--- src/rtl/dcmi_pkg.sv ---
// Shared definitions for the DCMI receiver: FSM encoding, synchronizer depth
// and the CRC-8 helper used when DCMI_RX_CRC_EN is defined.
package dcmi_pkg;

  typedef enum logic [1:0] {
    ST_IDLE  = 2'd0,
    ST_ARMED = 2'd1,
    ST_RECV  = 2'd2,
    ST_DONE  = 2'd3
  } rx_state_e;

  localparam logic [7:0] CRC8_POLY   = 8'h07;
  localparam int         SYNC_STAGES = 2;

  // CRC-8, MSB of the data byte shifted in first.
  function automatic logic [7:0] crc8_update(input logic [7:0] crc, input logic [7:0] data);
    logic [7:0] c;
    c = crc;
    for (int i = 7; i >= 0; i--) begin
      if (c[7] ^ data[i]) c = {c[6:0], 1'b0} ^ CRC8_POLY;
      else                c = {c[6:0], 1'b0};
    end
    return c;
  endfunction

endpackage

--- src/rtl/dcmi_rx_sync.sv ---
// Brings the DCMI bus into the CLK domain and derives the byte-sample strobe
// (DCLK rise with DSYNC high) and the frame-end pulse (DSYNC fall).
module dcmi_rx_sync
  import dcmi_pkg::*;
(
  input  logic       clk,
  input  logic       rst_n,
  input  logic [7:0] data_i,
  input  logic       dsync_i,
  input  logic       dclk_i,
  output logic       sample_o,
  output logic [7:0] data_o,
  output logic       dsync_o,
  output logic       frame_end_o
);

  // Index SYNC_STAGES-1 is the last synchronizer flop; index SYNC_STAGES is the edge-detect stage.
  logic [SYNC_STAGES:0]        dclk_q, dclk_d;
  logic [SYNC_STAGES:0]        dsync_q, dsync_d;
  logic [SYNC_STAGES-1:0][7:0] data_q, data_d;

  always_comb begin
    dclk_d  = {dclk_q[SYNC_STAGES-1:0], dclk_i};
    dsync_d = {dsync_q[SYNC_STAGES-1:0], dsync_i};
    data_d  = {data_q[SYNC_STAGES-2:0], data_i};
  end

  always_ff @(posedge clk or negedge rst_n) begin
    if (!rst_n) begin
      dclk_q  <= '0;
      dsync_q <= '0;
      data_q  <= '0;
    end else begin
      dclk_q  <= dclk_d;
      dsync_q <= dsync_d;
      data_q  <= data_d;
    end
  end

  // DATA and DSYNC are taken from the stage that lines up with the DCLK edge.
  assign data_o      = data_q[SYNC_STAGES-1];
  assign dsync_o     = dsync_q[SYNC_STAGES-1];
  assign sample_o    = dclk_q[SYNC_STAGES-1] & ~dclk_q[SYNC_STAGES] & dsync_q[SYNC_STAGES-1];
  assign frame_end_o = dsync_q[SYNC_STAGES] & ~dsync_q[SYNC_STAGES-1];

endmodule

--- src/rtl/dcmi_receiver.sv ---
// DCMI frame receiver: captures one frame into a byte buffer that is drained
// through an RD/DO port. `define DCMI_RX_CRC_EN to add the CRC-8 output.
module dcmi_receiver
  import dcmi_pkg::*;
#(
  parameter  int DEPTH = 256,
  localparam int AW    = $clog2(DEPTH)
) (
  input  logic        CLK,
  input  logic        nRST,
  input  logic [7:0]  DATA,
  input  logic        DSYNC,
  input  logic        DCLK,
  input  logic        RD,
  input  logic        ARM,
  output logic [7:0]  DO,
  output logic        EMPTY,
  output logic [AW:0] LEN,
  output logic        DONE,
  output logic        OVF,
`ifdef DCMI_RX_CRC_EN
  output logic [7:0]  CRC,
`endif
  output logic [1:0]  STATE_DBG,
  output logic        BUSY
);

  localparam logic [AW:0] FULL_CNT = (AW+1)'(DEPTH);
  localparam logic [AW:0] ONE      = (AW+1)'(1);

  logic       sample, frame_end, sync_dsync;
  logic [7:0] sync_data;

  dcmi_rx_sync u_sync (
    .clk        (CLK),
    .rst_n      (nRST),
    .data_i     (DATA),
    .dsync_i    (DSYNC),
    .dclk_i     (DCLK),
    .sample_o   (sample),
    .data_o     (sync_data),
    .dsync_o    (sync_dsync),
    .frame_end_o(frame_end)
  );

  rx_state_e   state_q, state_d;
  logic [AW:0] count_q, count_d;
  logic [AW:0] rd_ptr_q, rd_ptr_d;
  logic [AW:0] len_q, len_d;
  logic        done_q, done_d;
  logic        ovf_q, ovf_d;
  logic        seen_low_q, seen_low_d;
  logic [7:0]  do_q, do_d;
  logic        wr_en, empty;
  logic [7:0]  mem [DEPTH];
`ifdef DCMI_RX_CRC_EN
  logic [7:0]  crc_q, crc_d;
`endif

  // Pointers never run more than DEPTH apart within a frame, so the extra
  // top bit of each distinguishes full from empty; the low AW bits address the RAM.
  assign empty = (count_q == rd_ptr_q);

  // Read port: RD is a one-cycle pop, honoured only when !EMPTY. DO always
  // shows the byte at the read pointer one cycle after it becomes available.
  always_comb begin
    state_d    = state_q;
    count_d    = count_q;
    rd_ptr_d   = rd_ptr_q;
    len_d      = len_q;
    done_d     = done_q;
    ovf_d      = ovf_q;
    seen_low_d = seen_low_q;
    wr_en      = 1'b0;
    do_d       = empty ? do_q : mem[rd_ptr_q[AW-1:0]];
`ifdef DCMI_RX_CRC_EN
    crc_d      = crc_q;
`endif
    if (ARM) begin
      state_d    = ST_ARMED;
      count_d    = '0;
      rd_ptr_d   = '0;
      len_d      = '0;
      done_d     = 1'b0;
      ovf_d      = 1'b0;
      seen_low_d = ~sync_dsync;
`ifdef DCMI_RX_CRC_EN
      crc_d      = '0;
`endif
    end else begin
      if (RD && !empty) rd_ptr_d = rd_ptr_q + ONE;
      unique case (state_q)
        ST_ARMED: begin
          // A frame already running at ARM time is skipped until DSYNC drops.
          if (!sync_dsync) seen_low_d = 1'b1;
          if (sample && seen_low_q) begin
            state_d = ST_RECV;
            wr_en   = 1'b1;
          end
        end
        ST_RECV: begin
          if (frame_end) begin
            len_d   = count_q;
            done_d  = 1'b1;
            state_d = ST_DONE;
          end else if (sample) begin
            if (count_q == FULL_CNT) ovf_d = 1'b1;
            else                     wr_en = 1'b1;
          end
        end
        default: ;
      endcase
      if (wr_en) begin
        count_d = count_q + ONE;
`ifdef DCMI_RX_CRC_EN
        crc_d   = crc8_update(crc_q, sync_data);
`endif
      end
    end
  end

  always_ff @(posedge CLK or negedge nRST) begin
    if (!nRST) begin
      state_q    <= ST_IDLE;
      count_q    <= '0;
      rd_ptr_q   <= '0;
      len_q      <= '0;
      done_q     <= 1'b0;
      ovf_q      <= 1'b0;
      seen_low_q <= 1'b0;
      do_q       <= '0;
`ifdef DCMI_RX_CRC_EN
      crc_q      <= '0;
`endif
    end else begin
      state_q    <= state_d;
      count_q    <= count_d;
      rd_ptr_q   <= rd_ptr_d;
      len_q      <= len_d;
      done_q     <= done_d;
      ovf_q      <= ovf_d;
      seen_low_q <= seen_low_d;
      do_q       <= do_d;
`ifdef DCMI_RX_CRC_EN
      crc_q      <= crc_d;
`endif
    end
  end

  always_ff @(posedge CLK) begin
    if (wr_en) mem[count_q[AW-1:0]] <= sync_data;
  end

  assign DO        = do_q;
  assign EMPTY     = empty;
  assign LEN       = len_q;
  assign DONE      = done_q;
  assign OVF       = ovf_q;
  assign BUSY      = (state_q == ST_RECV);
  assign STATE_DBG = state_q;
`ifdef DCMI_RX_CRC_EN
  assign CRC       = crc_q;
`endif

endmodule

--- config.mk ---
export PLATFORM = ihp-sg13g2
export DESIGN_NAME = dcmi_receiver
export DESIGN_NICKNAME = d
export VERILOG_FILES = /design/src/rtl/dcmi_pkg.sv /design/src/rtl/dcmi_rx_sync.sv /design/src/rtl/dcmi_receiver.sv
export SDC_FILE = /design/constraint.sdc
export NUM_CORES = 2
export LEC_CHECK = 0
export ABC_AREA = 0
export ABC_CLOCK_PERIOD_IN_PS = 1800
export BUFFER_PORTS_ARGS = -buffer_cell sg13g2_buf_2
export CORE_ASPECT_RATIO = 2
export CORE_MARGIN = 20
export CORE_UTILIZATION = 59
export CTS_BUF_LIST = sg13g2_buf_8
export CTS_CLUSTER_DIAMETER = 50
export DETAILED_ROUTE_END_ITERATION = 8
export GPL_ROUTABILITY_DRIVEN = 0
export PLACE_DENSITY = 0.82
export SYNTH_ARGS = -nofsm -noshare
export SYNTH_HDL_FRONTEND = slang
export SYNTH_SLANG_ARGS = --single-unit
--- constraint.sdc ---
create_clock -name CLK -period 1.8 [get_ports CLK]
set_input_delay 0.18 -clock CLK [delete_from_list [all_inputs] [get_ports CLK]]
set_output_delay 0.18 -clock CLK [all_outputs]
set_load 0.005 [all_outputs]
==> run summary <==
The flow ran to the end, but the final reports show violations. The final reports fail on max-fanout violations, negative setup slack. Once the floorplan was initialized, standard cells occupied 59.45% of the core. Summing the sequential cell areas from Yosys gives 55.92% of the chip area.

Power spread over the standard cell area amounts to 442.4 mW/mm^2. Of the total power, the clock network draws 29.3%. The total count of max-transition violations in the final report is 0, and the cell count of the worst reg-to-reg path is 17. The clock arrives with 23.89 ps of skew.

The period utilization was 125.7%. Across the placement rows, the number of tap cells is 0. The tools report the clock tree root driver cell as sg13g2_buf_8. The maximum frequency from static timing analysis was 0.4421 GHz; the number of levels the H-tree was split into was 6.

For the worst path arrival time, the log shows 2620 ps. After detailed routing, the average wire length per cell comes to 42.82 um. The multi-input combinational cells in the finished layout cover a total of 0.06956 sq mm. The worst hold path terminates at u_sync.data_o[0]. In this run the remaining antenna-violating nets after routing total 0. The final cell count without fillers is 10210, and the worst hold-check slack is 193.6 ps.

The first global-routing pass estimated 611400 um of wire. The global-route usage over all layers is 15.09%, and the detailed-routed wire length on Metal4 is 49110 um. The internal reg-to-reg setup slack was -460 ps; the worst stage delay on the critical path was 320 ps. The time the worst path needs with I/O delays and setup was 2262 ps; the pin slew with the least headroom to its limit was 848.3 ps.

The count of cells along the worst hold path is 0, and the sequential share of power is 65.2%. The first routing iteration left 6176 violations. The worst pin sits at a relative slew slack of 66.17%. The total routed wire length on the Metal2 layer is 236600 um.

In this run the static leakage power is 7431 nW. The logs give 40 for the count of different cell masters after synthesis and 0 for the total DRC errors in the routed layout. The run gives 15.27 mW as the net load switching power.

After legalization and detailed placement, the total HPWL measured 336100 um. The endpoint class of the critical path is a flop. The top cell type by total area after synthesis was sg13g2_dfrbpq_1. The die is 435.8 um wide. For the setup violation total in the final timing report, the log shows 1065.

The synthesis-stage register bit count is 2110, and the number of buffers on the longest clock path is 4. After synthesis, the cell types taking the most area are sg13g2_dfrbpq_1 56%, sg13g2_mux2_1 21%, sg13g2_mux4_1 9.3%. The die height came out at 831.6 um.

Setup repair after global routing could not meet its margin everywhere. The logs give 2160 ps for the endpoint required time on the critical path and -461.9 ps for the setup slack of the critical path after layout. The endpoint identified for the worst register-to-register timing path is DO[1]. The number of hold-slack violations in the final timing report came out at 0.

Relative to the synthesized area, the layout overhead comes to 19.53%. The per-instance average area after synthesis is 26.70 sq um. Startpoint-to-endpoint class of the critical path: reg -> reg. Counting instances in the post-synthesis netlist gives the leading cell types as 2142 x sg13g2_mux2_1, 2110 x sg13g2_dfrbpq_1, 450 x sg13g2_mux4_1, 286 x sg13g2_buf_1, 236 x sg13g2_buf_8.

The launch instance of the worst register-to-register path was rd_ptr_q[0]. The initial antenna violation count is 6, and the total grt overflow is 0. Along the worst path, the maximum fanout reaches 7. The routed design has 437000 um of wire.

The signal on the critical path passes through buf_2, buf_8, buf_16, buf_16, buf_8, buf_16, nand2b_1, o21ai_1, a221oi_1, buf_2, buf_1, a22oi_1, or4_1, a22oi_1, buf_8, nor4_2, nor3_1. The run gives 1 as the Yosys warning count. The post-route netlist has 15.96% of its cells at a drive strength greater than 1. Summed over its instances, the top area cell type makes up 55.92% of the synthesized netlist area. The most frequently used cell type in the post-synthesis netlist is sg13g2_mux2_1. At the end of the flow, the number of nets in the layout was 10150. The number of placed instances, taps included, is 9677. The tools report the design internal power as 82.47 mW. Registers take 0.1034 sq mm. Path class of the lowest-slack min-delay path: reg -> reg. TritonCTS built the clock tree. The region available for standard cell placement spans 0.3110 sq mm. After routing, the total negative slack on setup checks comes to -33190 ps.

The clock-pin slew on the worst setup and hold paths was 30 ps; the die footprint was 0.3624 sq mm. The number of filler cells placed in the layout was 11980. Number of placement rows: 208. The kind of start point of the critical path was a flop. The final design utilization came out at 71.06%. The logs give 2110 for the number of clock sinks and 0.01554 V for the maximum resistive drop on vdd.

The cell area that synthesis handed to floorplanning was 0.1849 sq mm. Net switching is 15.62% of the power. The later pin in the worst-skew pair is clocked with a latency of 490 ps. In the synthesized netlist the dominant register cell turns out to be sg13g2_dfrbpq_1. Combinational logic burns 5.4% of the power. The via count of the first global-routing pass is 67940, and the CTS buffer count is 338. The I/O pin total was 37; the number of max-cap violations was 0.

The highest-delay cell along the critical path is sg13g2_a22oi_1. The max-fanout violation count was 2. For this run, the detailed router's first-pass iteration total came to 5.

The routed layout has 69120 vias. The launch instance of the worst min-delay path was u_sync.data_d[8]. Using the TritonRoute via totals, the vias-per-cell ratio works out to 6.773.

The number of input and output port buffers inserted was 36. The largest net degree at the start of global routing was 9. At the placement stage, the worst setup path has a slack of -870.9 ps. The routed wire length on Metal3 is 150000 um, and the synthesized netlist cell count is 6924.
[per-layer routing]
layer   share of wire (%)  GRT usage (%)
Metal5               0.30        0.09162
Metal4                 11          3.516
Metal3                 34          18.39
Metal2                 54          40.92
[cell usage in the layout, fill, tap and decap left out, drive strengths merged, types with 10 or more instances in the layout]
cell type / netlist / final
mux2: 2142 / 2142
dfrbpq: 2110 / 2110
tiehi: 1 / 2048
buf: 829 / 2027
mux4: 450 / 450
nand2: 380 / 380
o21ai: 223 / 223
nand2b: 182 / 182
nor2: 96 / 96
a221oi: 77 / 77
a21oi: 73 / 73
a22oi: 69 / 69
nand3: 57 / 57
nor3: 41 / 41
and2: 35 / 35
nand4: 29 / 29
inv: 25 / 28
dlygate4sd3: 0 / 23
nor2b: 20 / 20
xnor2: 16 / 16
nor4: 15 / 15
a21o: 13 / 13
xor2: 11 / 11
antennanp: 0 / 10
[power by group through the flow]
stage               Sequential (mW)  Combinational [mW]  Clock (mW)
detailed placement             64.4                4.86           0
finish                         63.8                5.31        28.7
floorplan                      64.3                3.34           0
global placement               64.4                4.79           0
CTS                            63.8                4.97        28.3
global route                   63.7                5.59        30.0
[through the flow]
step	total power, mW	instance area, sq um
floorplan	67.68	199700
global placement	69.22	207800
detailed placement	69.29	207800
CTS	97.00	219600
global route	99.35	220900
finish	97.75	221000
[how the worst max path moves through the flow]
| stage | cells past startpoint | start | slack, ps | end |
|---|---|---|---|---|
| after floorplan | 14 | count_q[1] | 170 | mem[123][0] |
| after global placement | 12 | rd_ptr_q[0] | -700 | DO[4] |
| after detailed placement | 17 | rd_ptr_q[0] | -870 | DO[0] |
| after CTS | 14 | rd_ptr_q[0] | -510 | DO[3] |
| after global routing | 15 | rd_ptr_q[0] | -570 | DO[7] |
| final | 17 | rd_ptr_q[0] | -460 | DO[1] |
[logic make-up after synthesis]
| group | count (synthesis) | synth area share (%) |
|---|---|---|
| mux | 2592 | 30.30 |
| compound gates | 455 | 2.552 |
| flops | 2110 | 55.92 |
| other cells | 1 | 0.003926 |
| simple gates | 885 | 4.334 |
| buf+inv | 854 | 6.681 |
| xor+xnor | 27 | 0.2120 |
[sequential cells by signal, indices dropped and copies added (netlist names)]
name            cells
u_sync.dclk_q       3
STATE_DBG           2
u_sync.dsync_q      3
rd_ptr_q            9
u_sync.data_d       8
LEN                 9
count_q             9
mem              2048
seen_low_q          1
OVF                 1
DO                  8
u_sync.data_o       8
DONE                1
[worst max-delay path, delay by kind of cell (launching register included)]
| family | cells | cell delay (ps) |
|---|---|---|
| DFF | 1 | 210 |
| and+or+nand+nor | 4 | 430 |
| AOI/OAI and AO/OA | 4 | 590 |
| buffers and inverters | 9 | 890 |
[repair_timing]
action / 4_1_cts / 5_1_grt
hold endpoints to repair: 27 / 9
setup buffers: 85 / 19
hold buffers: 14 / 9
pin swaps: 50 / 66
gates resized for setup: 151 / 144
endpoints found under the setup margin: 1934 / 2053
[area by class of cell]
cell class	count	share of cell area, %
tie cells	2048	6.727
clock buffers	395	4.216
flip-flops and latches	2110	46.79
diodes	10	0.02463
clock inverters	3	0.008211
repair buffers	1655	10.69
multi-input cells	3959	31.48
inverters	25	0.06733
Note: power is estimated with default switching activity, not from simulation.
